===== config.mk =====
export PLATFORM = ihp-sg13g2
export DESIGN_NAME = id_issue_stage
export DESIGN_NICKNAME = d
export VERILOG_FILES = /design/src/rtl/id_pkg.sv /design/src/rtl/id_skid_buf.sv /design/src/rtl/id_issue_stage.sv
export SDC_FILE = /design/constraint.sdc
export NUM_CORES = 1
export LEC_CHECK = 0
export BUFFER_PORTS_ARGS = -buffer_cell sg13g2_buf_2
export CAP_MARGIN = 20
export CORE_MARGIN = 20
export CORE_UTILIZATION = 59
export CTS_CLUSTER_SIZE = 7
export DETAILED_ROUTE_END_ITERATION = 16
export GPL_TIMING_DRIVEN = 0
export PLACE_DENSITY_LB_ADDON = 0.2
export SLEW_MARGIN = 25
export SYNTH_ARGS = -nofsm -noshare
export SYNTH_HDL_FRONTEND = slang
export SYNTH_SLANG_ARGS = --single-unit

===== constraint.sdc =====
create_clock -name clk -period 3.6 [get_ports clk]
set_clock_uncertainty 0.2 [all_clocks]
set_input_delay 0.72 -clock clk [delete_from_list [all_inputs] [get_ports clk]]
set_output_delay 0.72 -clock clk [all_outputs]
set_load 0.005 [all_outputs]

===== src/rtl/id_pkg.sv =====
// Shared decode constants and the issue bundle layout for the ID/issue stage.
package id_pkg;

    localparam int unsigned ID_XLEN    = 32;
    localparam int unsigned ID_NREGS   = 32;
    localparam int unsigned ID_RW      = $clog2(ID_NREGS);
    localparam int unsigned ID_CTRL_W  = 16;
    localparam int unsigned ID_INSTR_W = 32;
    localparam int unsigned ID_OPC_W   = 6;

    // Bit positions inside the pre-decoded control word
    localparam int unsigned CTRL_MEMREAD  = 0;
    localparam int unsigned CTRL_REGWRITE = 1;
    localparam int unsigned CTRL_REGDST   = 2;

    // Instruction field slices
    localparam int unsigned OPC_HI = 31;
    localparam int unsigned OPC_LO = 26;
    localparam int unsigned RS_HI  = 25;
    localparam int unsigned RS_LO  = 21;
    localparam int unsigned RT_HI  = 20;
    localparam int unsigned RT_LO  = 16;
    localparam int unsigned RD_HI  = 15;
    localparam int unsigned RD_LO  = 11;
    localparam int unsigned IMM_HI = 15;
    localparam int unsigned IMM_LO = 0;

    typedef struct packed {
        logic [ID_CTRL_W-1:0] ctrl;
        logic [ID_OPC_W-1:0]  opcode;
        logic [ID_RW-1:0]     reg_s;
        logic [ID_RW-1:0]     reg_t;
        logic [ID_RW-1:0]     reg_d;
        logic [ID_XLEN-1:0]   data_s;
        logic [ID_XLEN-1:0]   data_t;
        logic [ID_XLEN-1:0]   imm;
        logic [ID_XLEN-1:0]   pc_next;
        logic [ID_XLEN-1:0]   pc_jump;
    } id_bundle_t;

    function automatic logic [ID_XLEN-1:0] sext16(input logic [15:0] v);
        return {{(ID_XLEN - 16){v[15]}}, v};
    endfunction

endpackage


===== src/rtl/id_skid_buf.sv =====
// Two-entry valid/ready buffer; entry 0 drives the output, in_ready depends only on state.
module id_skid_buf #(
    parameter int unsigned W = 8
) (
    input  logic         clk,
    input  logic         reset,
    input  logic         flush,
    input  logic         in_valid,
    output logic         in_ready,
    input  logic [W-1:0] in_data,
    output logic         out_valid,
    input  logic         out_ready,
    output logic [W-1:0] out_data
);

    logic [W-1:0] e0_q;
    logic [W-1:0] e1_q;
    logic         v0_q;
    logic         v1_q;
    logic         push;
    logic         pop;

    assign in_ready  = !v1_q;
    assign push      = in_valid && !v1_q && !flush;
    assign pop       = v0_q && out_ready;
    assign out_valid = v0_q;
    assign out_data  = e0_q;

    // Flush has priority over any simultaneous push or pop
    always_ff @(posedge clk or negedge reset) begin
        if (!reset) begin
            e0_q <= '0;
            e1_q <= '0;
            v0_q <= 1'b0;
            v1_q <= 1'b0;
        end else if (flush) begin
            v0_q <= 1'b0;
            v1_q <= 1'b0;
        end else if (v1_q) begin
            if (pop) begin
                e0_q <= e1_q;
                v1_q <= 1'b0;
            end
        end else if (v0_q) begin
            if (push && pop) begin
                e0_q <= in_data;
            end else if (push) begin
                e1_q <= in_data;
                v1_q <= 1'b1;
            end else if (pop) begin
                v0_q <= 1'b0;
            end
        end else if (push) begin
            e0_q <= in_data;
            v0_q <= 1'b1;
        end
    end

endmodule


===== src/rtl/id_issue_stage.sv =====
// Decode/issue stage: operand forwarding, load-use interlock, skid-buffered issue to EX.
// Optional perf counters enabled by defining ID_ISSUE_PERF_EN.
module id_issue_stage
    import id_pkg::*;
#(
    parameter int unsigned XLEN    = ID_XLEN,
    parameter int unsigned NREGS   = ID_NREGS,
    parameter int unsigned NFWD    = 3,
    parameter int unsigned CTRL_W  = ID_CTRL_W,
    localparam int unsigned RW     = $clog2(NREGS),
    localparam int unsigned SW     = $clog2(NFWD + 1)
) (
    input  logic                   clk,
    input  logic                   reset,
    input  logic                   flush,
    input  logic                   in_valid,
    output logic                   in_ready,
    input  logic [ID_INSTR_W-1:0]  instruction,
    input  logic [XLEN-1:0]        pc_next,
    input  logic [CTRL_W-1:0]      ctrl_in,
    output logic [RW-1:0]          rf_raddr_s,
    output logic [RW-1:0]          rf_raddr_t,
    input  logic [XLEN-1:0]        rf_rdata_s,
    input  logic [XLEN-1:0]        rf_rdata_t,
    input  logic [NFWD*XLEN-1:0]   fwd_data,
    input  logic [SW-1:0]          fwd_sel_s,
    input  logic [SW-1:0]          fwd_sel_t,
    output logic                   out_valid,
    input  logic                   out_ready,
    output logic [CTRL_W-1:0]      out_ctrl,
    output logic [ID_OPC_W-1:0]    out_opcode,
    output logic [RW-1:0]          out_reg_s,
    output logic [RW-1:0]          out_reg_t,
    output logic [RW-1:0]          out_reg_d,
    output logic [XLEN-1:0]        out_data_s,
    output logic [XLEN-1:0]        out_data_t,
    output logic [XLEN-1:0]        out_imm,
    output logic [XLEN-1:0]        out_pc_next,
    output logic [XLEN-1:0]        out_pc_jump
`ifdef ID_ISSUE_PERF_EN
    ,
    output logic [31:0]            stall_cnt,
    output logic [31:0]            bubble_cnt
`endif
);

    logic [RW-1:0]   rs;
    logic [RW-1:0]   rt;
    logic [RW-1:0]   rd;
    logic [XLEN-1:0] data_s_c;
    logic [XLEN-1:0] data_t_c;
    logic            init_q;
    logic            trk_memread_q;
    logic [RW-1:0]   trk_dst_q;
    logic            hazard;
    logic            accept;
    logic            skid_ready;
    id_bundle_t      in_b;
    id_bundle_t      out_b;

    assign rs         = RW'(instruction[RS_HI:RS_LO]);
    assign rt         = RW'(instruction[RT_HI:RT_LO]);
    assign rd         = RW'(instruction[RD_HI:RD_LO]);
    assign rf_raddr_s = rs;
    assign rf_raddr_t = rt;

    // Select 0 and any out-of-range select fall back to register file data
    always_comb begin
        data_s_c = rf_rdata_s;
        data_t_c = rf_rdata_t;
        for (int unsigned k = 0; k < NFWD; k++) begin
            if (fwd_sel_s == SW'(k + 1)) data_s_c = fwd_data[k*XLEN +: XLEN];
            if (fwd_sel_t == SW'(k + 1)) data_t_c = fwd_data[k*XLEN +: XLEN];
        end
    end

    assign hazard   = trk_memread_q && (trk_dst_q != '0) && in_valid
                      && ((rs == trk_dst_q) || (rt == trk_dst_q));
    assign in_ready = init_q && skid_ready && !hazard && !flush;
    assign accept   = in_valid && in_ready;

    // Tracker only ever describes the instruction accepted on the previous cycle
    always_ff @(posedge clk or negedge reset) begin
        if (!reset) begin
            init_q        <= 1'b0;
            trk_memread_q <= 1'b0;
            trk_dst_q     <= '0;
        end else begin
            init_q <= 1'b1;
            if (accept) begin
                trk_memread_q <= ctrl_in[CTRL_MEMREAD];
                trk_dst_q     <= ctrl_in[CTRL_REGDST] ? rd : rt;
            end else begin
                trk_memread_q <= 1'b0;
                trk_dst_q     <= '0;
            end
        end
    end

    always_comb begin
        in_b         = '0;
        in_b.ctrl    = ID_CTRL_W'(ctrl_in);
        in_b.opcode  = instruction[OPC_HI:OPC_LO];
        in_b.reg_s   = ID_RW'(rs);
        in_b.reg_t   = ID_RW'(rt);
        in_b.reg_d   = ID_RW'(rd);
        in_b.data_s  = ID_XLEN'(data_s_c);
        in_b.data_t  = ID_XLEN'(data_t_c);
        in_b.imm     = sext16(instruction[IMM_HI:IMM_LO]);
        in_b.pc_next = ID_XLEN'(pc_next);
        in_b.pc_jump = ID_XLEN'({pc_next[XLEN-1:28], instruction[25:0], 2'b00});
    end

    id_skid_buf #(
        .W($bits(id_bundle_t))
    ) u_skid (
        .clk       (clk),
        .reset     (reset),
        .flush     (flush),
        .in_valid  (accept),
        .in_ready  (skid_ready),
        .in_data   (in_b),
        .out_valid (out_valid),
        .out_ready (out_ready),
        .out_data  (out_b)
    );

    assign out_ctrl    = CTRL_W'(out_b.ctrl);
    assign out_opcode  = out_b.opcode;
    assign out_reg_s   = RW'(out_b.reg_s);
    assign out_reg_t   = RW'(out_b.reg_t);
    assign out_reg_d   = RW'(out_b.reg_d);
    assign out_data_s  = XLEN'(out_b.data_s);
    assign out_data_t  = XLEN'(out_b.data_t);
    assign out_imm     = XLEN'(out_b.imm);
    assign out_pc_next = XLEN'(out_b.pc_next);
    assign out_pc_jump = XLEN'(out_b.pc_jump);

`ifdef ID_ISSUE_PERF_EN
    // Saturating counters; only reset clears them
    always_ff @(posedge clk or negedge reset) begin
        if (!reset) begin
            stall_cnt  <= '0;
            bubble_cnt <= '0;
        end else begin
            if (in_valid && !in_ready && (stall_cnt != '1)) stall_cnt <= stall_cnt + 32'd1;
            if (out_ready && !out_valid && (bubble_cnt != '1)) bubble_cnt <= bubble_cnt + 32'd1;
        end
    end
`endif

endmodule


# == After elaboration in Yosys (flattened, before gate mapping) ==
# Index checks and enable logic that the tools add are counted.
# word_totals
wordCells,65
ff_bits,401
inputBits,249
# op_classes
n_reduce_logical,19
n_bitwise,3
muxes,25
n_eq_ne,11
# op_table
operator,n
197-bit 2-to-1 mux,5
32-bit 2-to-1 mux,6
1-bit 2-to-1 mux,12
1-bit logical AND,11
5-bit equality test,2
5-bit 2-to-1 mux,2
2-bit equality test (second input constant),4
5-bit AND reduction,1
5-bit nonzero test,1
2-bit by 1-bit equality test with 1-bit output (second input constant),2
2-bit != test (second input constant),2
4-bit AND reduction,1
1-bit zero test,3
3-bit != test (second input constant),1
1-bit inverter,3
3-bit nonzero test,1
1-bit logical OR,1

# == Logic depth before layout (Yosys ltp) ==
# Gate-level depths: netlist of run 1.
# logic_depth
ltp_word,15
mapped_depth,9
mapped_depth_nobuf,5

# == Cells and area by module ==
# From an unflattened synthesis of run 1, not the netlist that was laid out.
# hier_totals
cells_unflattened,1206
hier_area_um2,34800.2
# modules_own_cells
module,area_per_inst_um2,cells_per_inst,n_inst
id_skid_buf,31332.9,1064,1
id_issue_stage,3467.3,142,1

# == Least setup slack after synthesis of run 1 ==
# OpenSTA, ideal clock, no wires.
# synth_path
path_kind,input -> output
start,input port instruction[22]
end,output port in_ready
t_required_ns,2.680
path_stages,5
setup_slack_ns,1.501
t_arrival_ns,1.179
n_path_buf,0
cell_sequence,xor2_1 -> nor3_1 -> a22oi_1 -> nor2_1 -> nor4_1
# synth_between
elab_chain_len,6
# synth_lines
element,line,source
"start, declared",id_issue_stage.sv:18,"input logic [ID_INSTR_W-1:0] instruction,"
5-bit equality test,id_issue_stage.sv:78,&& ((rs == trk_dst_q) || (rt == trk_dst_q));
1-bit logical OR,id_issue_stage.sv:78,
1-bit logical AND,id_issue_stage.sv:78,
1-bit zero test,id_issue_stage.sv:79,assign in_ready = init_q && skid_ready && !hazard && !flush;
1-bit logical AND (2 in series),id_issue_stage.sv:79,
"end, declared",id_issue_stage.sv:17,"output logic in_ready,"
# Every way passes these cells.

# == Worst setup path after layout of run 1 ==
# layout_path
start,input port instruction[19]
end,"register u_skid.e0_q[153], in the netlist u_skid.out_data[153]"
# layout_between
elab_chain_len,12
# layout_lines
element,line,source
5-bit equality test (*),id_issue_stage.sv:78,
1-bit logical OR (*),id_issue_stage.sv:78,
1-bit logical AND (*),id_issue_stage.sv:78,
1-bit zero test (*),id_issue_stage.sv:79,
1-bit logical AND (*) (2 in series),id_issue_stage.sv:79,
1-bit logical AND (*),id_issue_stage.sv:80,assign accept = in_valid && in_ready;
1-bit logical AND (*) (2 in series),id_skid_buf.sv:24,assign push = in_valid && !v1_q && !flush;
1-bit logical AND,id_skid_buf.sv:45,if (push && pop) begin
3-bit != test (no source line),-,
4-bit AND reduction (no source line) (*),-,
"end signal, assigned",id_skid_buf.sv:41,e0_q <= e1_q;
"end signal, assigned",id_skid_buf.sv:46,e0_q <= in_data;
"end signal, assigned",id_skid_buf.sv:54,e0_q <= in_data;
"end, declared",id_skid_buf.sv:16,logic [W-1:0] e0_q;
# Every way passes the cells marked *; elsewhere a longest branch is shown, timed or not.
# A chain may end at the register's enable or synchronous reset.

==> impl_metrics.csv, run 1 <==
group,metric,value,unit
die,start_util,0.608,
setup_path,crit_cells,12,
setup_path,startpoint,"instruction[19]",
setup_path,path_max_fanout,8,
synthesis,yosysSeqAreaShare,0.502,
global_route,grtUsageTotal,0.146,
clock_tree,path_clk_slew,20,ps
die,nWellTaps,0,
clock_tree,cts_tree,"built",
setup_path,crit_required,3600,ps
synthesis,synth.area.top_cells,"dfrbpq_1 50%, mux2_1 27%, a21oi_1 6.2%, buf_1 3.2%, nor2b_1 2.3%",
global_route,grt_pass1_vias,13800,
drt,avgRoutedWirePerCell,37.8,um
setup_path,cp_common_cell,"buf_1",
layout,multi_input_area,12400,um2
setup_path,crit_buf_inv,7,
synthesis,synth.most_common_cell,"mux2_1",
place,dp_hpwl,63.9,mm
synthesis,synthDistinctLibCells,26,
power_and_ir_drop,p_int,8.29,mW
drt,postRouteAntennaNets,0,
setup_path,critPathLaunchType,"primary input",
run,drv_cap,0,
die,fp-row-count,57,
synthesis,ys_seq_elements,297,
global_route,grt_pass1_wl,113,mm
layout,drive_gt1_frac,0.268,
setup_path,slowest_delay,520,ps
setup_path,cp-end-kind,"flop",
synthesis,netlist_top_cells_count,"425 x mux2_1, 297 x dfrbpq_1, 198 x a21oi_1, 129 x buf_1, 74 x nor2b_1",
hold_path,worstHoldPathType,"flop to flop",
layout,finalNetCount,2316,
power_and_ir_drop,power_density,279,nW/um2
layout,fill_cells,1898,
power_and_ir_drop,leakage,1010,nW
sta,drv_fanout,0,
die,pin_count,458,
setup_path,path_cells,"buf_2 -> xor2_1 -> nor3_1 -> a22oi_1 -> o21ai_1 -> buf_8 -> buf_1 -> buf_16 -> buf_1 -> buf_16 -> buf_1 -> mux2_1",
place,pre_cts_slack,-85.5,ps
clock_tree,cts_buffer_depth,3,
sta,hold_viol_final,0,
synthesis,synth_area_leader_cell,"dfrbpq_1",
die,core,47700,um2
drt,drtIter0Drc,950,
power_and_ir_drop,ir_drop,4000,uV
synthesis,yosysTopAreaCellShare,0.502,
sta,setup_ws,264,ps
layout,fin_util,0.767,
layout,fin_cells,2071,
clock_tree,cts_setup_buffers,0,
synthesis,syn_inst,1407,
sta,tightest_slew,672,ps
drt,drt-total-wl,78.2,mm
status,status,"finished, final reports clean",
clock_tree,htreeDepth,3,
die,die_w,262,um
clock_tree,cts_buffers,52,
layout,diodes,0,
drt,vias_per_cell,6.40,
global_route,antenna_found_initial,0,
die,dieArea,68400,um2
synthesis,syn_area,29000,um2
sta,fin_crit_sh,0.927,
hold_path,whs_path_depth,1,
setup_path,cp_top_family,"buffers and inverters",
place,port_buffers,453,
die,fp.dieH,262,um
place,place_congestion,0.616,
drt,drtPass1Iterations,7,
synthesis,yosysWarnings,1,
clock_tree,postCtsHoldBufs,0,
power_and_ir_drop,p_sw_frac,0.189,
layout,area_growth,26.3,%
power_and_ir_drop,power_switching,1.93,mW
sta,rsz0062_at_grt,"no",
layout,regArea,14500,um2
sta,max_freq,300,MHz
place,dpl.cell_count,2013,
sta,slew_viol_final,0,
setup_path,r2r-start,"trk_dst_q[1]",
hold_path,min_from,"u_skid.out_data[122]",
clock_tree,cts_root_buf,"buf_8",
power_and_ir_drop,clockPowerShare,0.309,
clock_tree,cts_num_sinks,297,
drt,num_vias,13300,
synthesis,synth-main-ff-cell,"dfrbpq_1",
sta,slew-limit-headroom,0.732,
clock_tree,clk_latency,320,ps
setup_path,ff2ff_path_depth,11,
synthesis,syn_area_per_cell,20.6,um2
sta,setup_viol,0,
power_and_ir_drop,combPwrFrac,0.148,
global_route,grt_max_degree,9,
sta,post-route-min-period,3340,ps
drt,drc,0,
global_route,gr-total-overflow,0,
power_and_ir_drop,p_seq_frac,0.542,
setup_path,worstPathArrival,3330,ps
setup_path,path_class,"primary input to flop",
setup_path,slowest_stage,"buf_1",
clock_tree,cts_resized,0,
==> final cells by class <==
cell class	instances	area share
Multi-Input combinational cell	938	0.338
Sequential cell	297	0.398
Clock buffer	57	0.0653
Timing Repair Buffer	605	0.142
Clock inverter	1	0.000298
Buffer	166	0.0553
Inverter	4	0.000595
Tie cell	3	0.000595
==> logic make-up (layout without fill, tap and decap cells) <==
family	count (synthesis)	count (layout)	synth area share
multiplexers	431	431	0.270
flip-flops	297	297	0.502
AO/OA/AOI/OAI	270	270	0.0846
AND/OR/NAND/NOR	227	227	0.0666
buffers and inverters	170	833	0.0707
XOR/XNOR	10	10	0.00501
other	2	3	0.000501
==> per-layer routing <==
layer   wire length, um  track usage  part of all wire
Metal5                0            0                 0
Metal4             3570       0.0113             0.046
Metal3            34800        0.231              0.45
Metal2            39800        0.358              0.51
==> flip-flops by register name, summed over array words and instances (netlist names) <==
name              cells
u_skid.e1_q         144
u_skid.out_data     144
trk_dst_q             5
u_skid.v1_q           1
u_skid.out_valid      1
init_q                1
trk_memread_q         1
==> power groups by stage <==
stage | clock [mW] | combinational, mW | sequential (mW)
6_report | 3.16 | 1.51 | 5.54
5_1_grt | 3.28 | 1.62 | 5.59
4_1_cts | 3.15 | 1.51 | 5.54
3_5_place_dp | 0 | 1.50 | 5.57
3_3_place_gp | 0 | 1.41 | 5.60
2_1_floorplan | 0 | 0.721 | 5.51
==> layout by cell type (no fill, tap or decap), types with 61 or more instances in the layout <==
master | Yosys | routed
nand2b_1 | 65 | 65
nor2_1 | 73 | 73
nor2b_1 | 74 | 74
buf_16 | 13 | 61
a21oi_1 | 198 | 198
mux2_1 | 425 | 425
buf_2 | 4 | 457
dfrbpq_1 | 297 | 297
o21ai_1 | 71 | 71
buf_1 | 129 | 281
==> per-stage QoR <==
step	TNS [ps]	hold slack (ps)	power, mW	cell area [um2]
detailed placement	-3070	108	7.07	34200
CTS	0	116	10.2	36600
global placement	-313380	106	7.01	33100
global route	0	122	10.5	36600
floorplan	0	96.9	6.23	29000
finish	0	114	10.2	36600
==> final timing paths <==
path                       slack, ps                    to
setup / recovery                 260  u_skid.out_data[153]
setup reg to reg                 550  u_skid.out_data[153]
hold reg to reg                  110  u_skid.out_data[122]
hold / removal                   110  u_skid.out_data[122]
min in group asynchronous        830      u_skid.e1_q[171]
max in group asynchronous       1780      u_skid.e1_q[169]
(Power assumes the default switching activity.)
==> run 2, diff against run 1 <==
- CORE_ASPECT_RATIO: unset -> 1.5
==> run 2 against run 1 <==
Effect of this change: sequential power about the same; flip-flop and latch count stayed put; via count grew 0.91%; cell area is the same; register-to-register slack better by 50 ps; wire length down 2.8%; critical path depth did not move; maximum frequency grew 0.88%; critical endpoint is now u_skid.out_data[142].
==> impl_metrics.csv, run 2 (synthesized netlist as in run 1, its figures left out) <==
group,metric,value,unit
status,status,"finished, final reports clean",
hold_path,min_from,"u_skid.out_data[48]",
layout,fill_cells,1948,
die,pin_count,458,
die,nWellTaps,0,
drt,vias_per_cell,6.46,
clock_tree,cts_setup_buffers,0,
setup_path,ff2ff_path_depth,11,
sta,slew_viol_final,0,
sta,setup_tns,0,ps
global_route,antenna_found_initial,0,
setup_path,cp_top_family,"buffers and inverters",
setup_path,path_max_fanout,8,
power_and_ir_drop,leakage,1070,nW
sta,post-route-min-period,3310,ps
run,drv_cap,0,
clock_tree,path_clk_slew,20,ps
setup_path,slowest_delay,470,ps
die,core,48400,um2
die,die_w,221,um
setup_path,crit_buf_inv,7,
clock_tree,cts_resized,0,
clock_tree,clk_latency,320,ps
global_route,grt_pass1_wl,109,mm
sta,tightest_slew,594,ps
layout,final_cell_mix,"457 x buf_2, 425 x mux2_1, 297 x dfrbpq_1",
sta,drv_fanout,0,
clock_tree,cts_tree,"built",
global_route,grt_pass1_vias,13700,
drt,avgRoutedWirePerCell,36.7,um
drt,drtIter0Drc,822,
sta,hold_viol_final,0,
die,dieArea,68800,um2
place,port_buffers,453,
layout,drive_gt1_frac,0.268,
setup_path,worstPathArrival,3300,ps
sta,slew-limit-headroom,0.763,
setup_path,crit_required,3600,ps
power_and_ir_drop,ir_drop,3730,uV
die,fp.dieH,311,um
power_and_ir_drop,power_density,278,nW/um2
drt,num_vias,13400,
drt,drt-total-wl,76.1,mm
global_route,gr-total-overflow,0,
setup_path,cp_common_cell,"buf_1",
hold_path,whs_path_depth,1,
drt,drc,0,
sta,rsz0062_at_grt,"no",
setup_path,path_cells,"buf_2 -> xor2_1 -> nor3_1 -> a22oi_1 -> o21ai_1 -> buf_8 -> buf_1 -> buf_16 -> buf_1 -> buf_16 -> buf_1 -> mux2_1",
clock_tree,cts_root_buf,"buf_8",
global_route,grt_max_degree,9,
clock_tree,cts_buffer_depth,3,
setup_path,slowest_stage,"buf_1",
sta,max_freq,302,MHz
clock_tree,postCtsHoldBufs,0,
die,start_util,0.598,
place,place_congestion,0.608,
setup_path,cp-end-kind,"flop",
layout,finalNetCount,2316,
setup_path,critPathLaunchType,"primary input",
hold_path,holdPathEnd,"u_skid.out_data[48]",
drt,drtPass1Iterations,5,
sta,setup_viol,0,
setup_path,r2r_slack,600,ps
layout,diodes,0,
sta,fin_crit_sh,0.919,
setup_path,r2r_end,"u_skid.out_data[142]",
place,dp_hpwl,62.5,mm
die,fp-row-count,71,
layout,final_common_cell,"buf_2",
layout,area_growth,26.3,%
clock_tree,cts_num_sinks,297,
setup_path,path_class,"primary input to flop",
power_and_ir_drop,power,10.2,mW
setup_path,r2r-start,"trk_dst_q[3]",
hold_path,worstHoldPathType,"flop to flop",
drt,postRouteAntennaNets,0,
clock_tree,htreeDepth,3,
global_route,grtUsageTotal,0.142,
clock_tree,cts_buffers,52,
-- run 2: worst max-delay path by stage --
stage | cells after the start | startpoint | end | slack, ps
6_report | 12 | instruction[19] | u_skid.out_data[142] | 290
4_1_cts | 12 | instruction[19] | u_skid.out_data[144] | 260
3_3_place_gp | 1 | reset | u_skid.out_data[47] | -1230
5_1_grt | 12 | instruction[19] | u_skid.out_data[143] | 140
3_5_place_dp | 12 | instruction[19] | u_skid.out_data[142] | -80
2_1_floorplan | 5 | instruction[22] | in_ready | 1500
-- run 2: cell type report --
cell class / instances / area [um2] / area share
tie: 3 / 21.8 / 0.000595
multi-input combinational: 938 / 12400 / 0.338
timing repair buffer: 605 / 5210 / 0.142
clock buffer: 57 / 2390 / 0.0653
clock inverter: 1 / 10.9 / 0.000298
buffer: 166 / 2020 / 0.0553
inverter: 4 / 21.8 / 0.000595
sequential: 297 / 14500 / 0.398
-- run 2: worst register-to-register path, stage delays in order (launching register included) --
cell and delay [ps]:
dfrbpq_1 190, xor2_1 110, nor3_1 130, a22oi_1 180
o21ai_1 170, buf_8 110, buf_1 410, buf_16 190
buf_1 470, buf_16 210, buf_1 280, mux2_1 230
-- run 2: power breakdown --
part	total, mW	switching (mW)	internal [mW]
logic	1.49	0.613	0.877
registers	5.54	0.243	5.30
clock network	3.13	1.02	2.11
total	10.2	1.88	8.29
-- run 2: per-stage QoR --
stage	utilization	setup slack (ps)	instance area (um2)	cells	hold WS, ps
2_1_floorplan	-	1500	29000	1408	96.9
3_3_place_gp	0.683	-1230	33100	1861	106
3_5_place_dp	0.706	-79.2	34200	2013	108
4_1_cts	0.755	261	36600	2071	116
5_1_grt	0.755	137	36600	2071	121
6_report	0.755	293	36600	2071	113
-- run 2: routing by layer --
layer / GRT usage / wire, um / part of all wire
Metal5: 0 / 31 / 0.00041
Metal4: 0.0151 / 5140 / 0.068
Metal3: 0.215 / 32800 / 0.43
Metal2: 0.353 / 38100 / 0.50
==> run 3, diff against run 2 <==
- CELL_PAD_IN_SITES_DETAIL_PLACEMENT: unset -> 1
- CELL_PAD_IN_SITES_GLOBAL_PLACEMENT: unset -> 1
- CORE_UTILIZATION: 59 -> 47
==> run 3 against run 2 <==
Effect of this change: first-iteration DRC count fell by 9.9%; highest routed layer unchanged; clock power rose by 8.3%; core utilization fell by 15 points; wire length rose by 10%; hold slack improved by 1.3 ps; worst setup slack got worse by 150 ps; combinational power barely moved; cell area rose by 0.54%; critical path depth did not move; power rose by 2.7%; flip-flop and latch count did not move; largest cell class unchanged.
==> impl_metrics.csv, run 3 (synthesized netlist as in run 1, its figures left out) <==
group,metric,value,unit
die,fp-row-count,79,
clock_tree,cts_buffer_depth,3,
sta,hold_viol_final,0,
setup_path,cp-end-kind,"flop",
drt,postRouteAntennaNets,0,
drt,vias_per_cell,6.46,
drt,num_vias,13400,
global_route,grtUsageTotal,0.129,
drt,wl_metal3,35.1,mm
layout,drive_gt1_frac,0.268,
setup_path,critPathLaunchType,"primary input",
setup_path,path_max_fanout,8,
drt,drc,0,
layout,fill_cells,3678,
die,core,60300,um2
clock_tree,cts_num_sinks,297,
global_route,antenna_found_initial,0,
setup_path,cp-endpoint,"u_skid.e1_q[147]",
sta,post-route-min-period,3450,ps
clock_tree,path_clk_slew,20,ps
sta,slew-limit-headroom,0.768,
layout,final_cell_mix,"458 x buf_2, 425 x mux2_1, 297 x dfrbpq_1",
setup_path,ff2ff_path_depth,11,
setup_path,r2r_end,"u_skid.e1_q[147]",
setup_path,worstPathArrival,3410,ps
die,die_w,243,um
layout,finalNetCount,2316,
die,dieArea,83500,um2
layout,fin_util,0.610,
place,dp_hpwl,68.8,mm
drt,drtPass1Iterations,5,
setup_path,r2r-start,"trk_dst_q[0]",
sta,setup_viol,0,
global_route,grt_pass1_vias,14100,
global_route,grt_pass1_wl,119,mm
layout,area_growth,27.0,%
setup_path,crit_required,3550,ps
sta,tightest_slew,581,ps
layout,diodes,0,
die,pin_count,458,
place,port_buffers,453,
drt,wl_metal2,44.8,mm
clock_tree,htreeDepth,3,
sta,slew_viol_final,0,
place,place_congestion,0.589,
run,drv_cap,0,
sta,fin_crit_sh,0.960,
place,placed_cell_area,34200,um2
die,nWellTaps,0,
drt,drtIter0Drc,741,
drt,metal4_wirelength,3.90,mm
clock_tree,cts_buffers,52,
power_and_ir_drop,power_density,284,nW/um2
hold_path,whs_path_depth,1,
status,status,"finished, final reports clean",
setup_path,path_class,"primary input to flop",
clock_tree,clk_latency,280,ps
sta,rsz0062_at_grt,"no",
global_route,grt_max_degree,11,
die,fp.dieH,344,um
sta,max_freq,289,MHz
die,start_util,0.480,
power_and_ir_drop,ir_drop,6000,uV
setup_path,r2r_slack,460,ps
hold_path,worstHoldPathType,"flop to flop",
global_route,gr-total-overflow,0,
drt,avgRoutedWirePerCell,40.5,um
layout,final_common_cell,"buf_2",
clock_tree,cts_root_buf,"buf_16",
drt,drt-total-wl,83.8,mm
clock_tree,cts_tree,"built",
sta,drv_fanout,0,
power_and_ir_drop,leakage,1580,nW
setup_path,startpoint,"instruction[19]",
layout,stdcell_area,36800,um2
## run 3: cell types whose count changed in the layout (fill, tap and decap cells not counted)
| cell | before | now |
|---|---|---|
| buf_8 | 28 | 19 |
| buf_16 | 61 | 70 |
| buf_2 | 457 | 458 |
| buf_1 | 281 | 280 |
## run 3: worst min path at each step
stage                          from                   end
2_1_floorplan      u_skid.e1_q[144]      u_skid.e1_q[144]
3_3_place_gp       u_skid.e1_q[133]      u_skid.e1_q[133]
3_5_place_dp       u_skid.e1_q[148]      u_skid.e1_q[148]
4_1_cts            u_skid.e1_q[148]      u_skid.e1_q[148]
5_1_grt            u_skid.e1_q[151]      u_skid.e1_q[151]
6_report       u_skid.out_data[103]  u_skid.out_data[103]
## run 3: per-stage QoR
| step | TNS, ps | cells | worst slack, ps | hold WS [ps] | power, mW |
|---|---|---|---|---|---|
| 3_3_place_gp | -349770 | 1861 | -1360 | 106 | 7.03 |
| 5_1_grt | 0 | 2071 | 43.2 | 125 | 10.7 |
| 3_5_place_dp | -16900 | 2011 | -333 | 108 | 7.08 |
| 4_1_cts | 0 | 2069 | 162 | 117 | 10.5 |
| 2_1_floorplan | 0 | 1408 | 1500 | 96.9 | 6.23 |
| 6_report | 0 | 2071 | 145 | 114 | 10.4 |
## run 3: per-layer routing
metal,part of all wire,GRT usage
Metal5,0.00042,0
Metal4,0.047,0.00664
Metal3,0.42,0.189
Metal2,0.53,0.334
## run 3: worst max-delay path: stages
cell and delay [ps]:
buf_2 90, xor2_1 120, nor3_1 220, a22oi_1 260, o21ai_1 190, buf_8 130
buf_1 420, buf_16 190, buf_1 370, buf_16 180, buf_1 280, mux2_1 230
## run 3: what timing repair did
action / 4_1_cts / 5_1_grt
hold buffers: 0 / 0
setup buffers: 0 / 0
gates resized for setup: 1 / 0
setup endpoints to repair: 48 / 0
## run 3: area by class of cell
class,count,area (um2),area share
timing repair buffer,605,5210,0.142
clock inverter,1,10.9,0.000296
sequential,297,14500,0.396
buffer,166,2020,0.0550
tie,3,21.8,0.000592
clock buffer,57,2590,0.0703
multi-input combinational,938,12400,0.336
inverter,4,21.8,0.000592
## run 3: power breakdown
group	total, mW	switching [mW]	internal (mW)
clock network	3.39	1.09	2.30
logic	1.52	0.640	0.877
registers	5.54	0.236	5.30
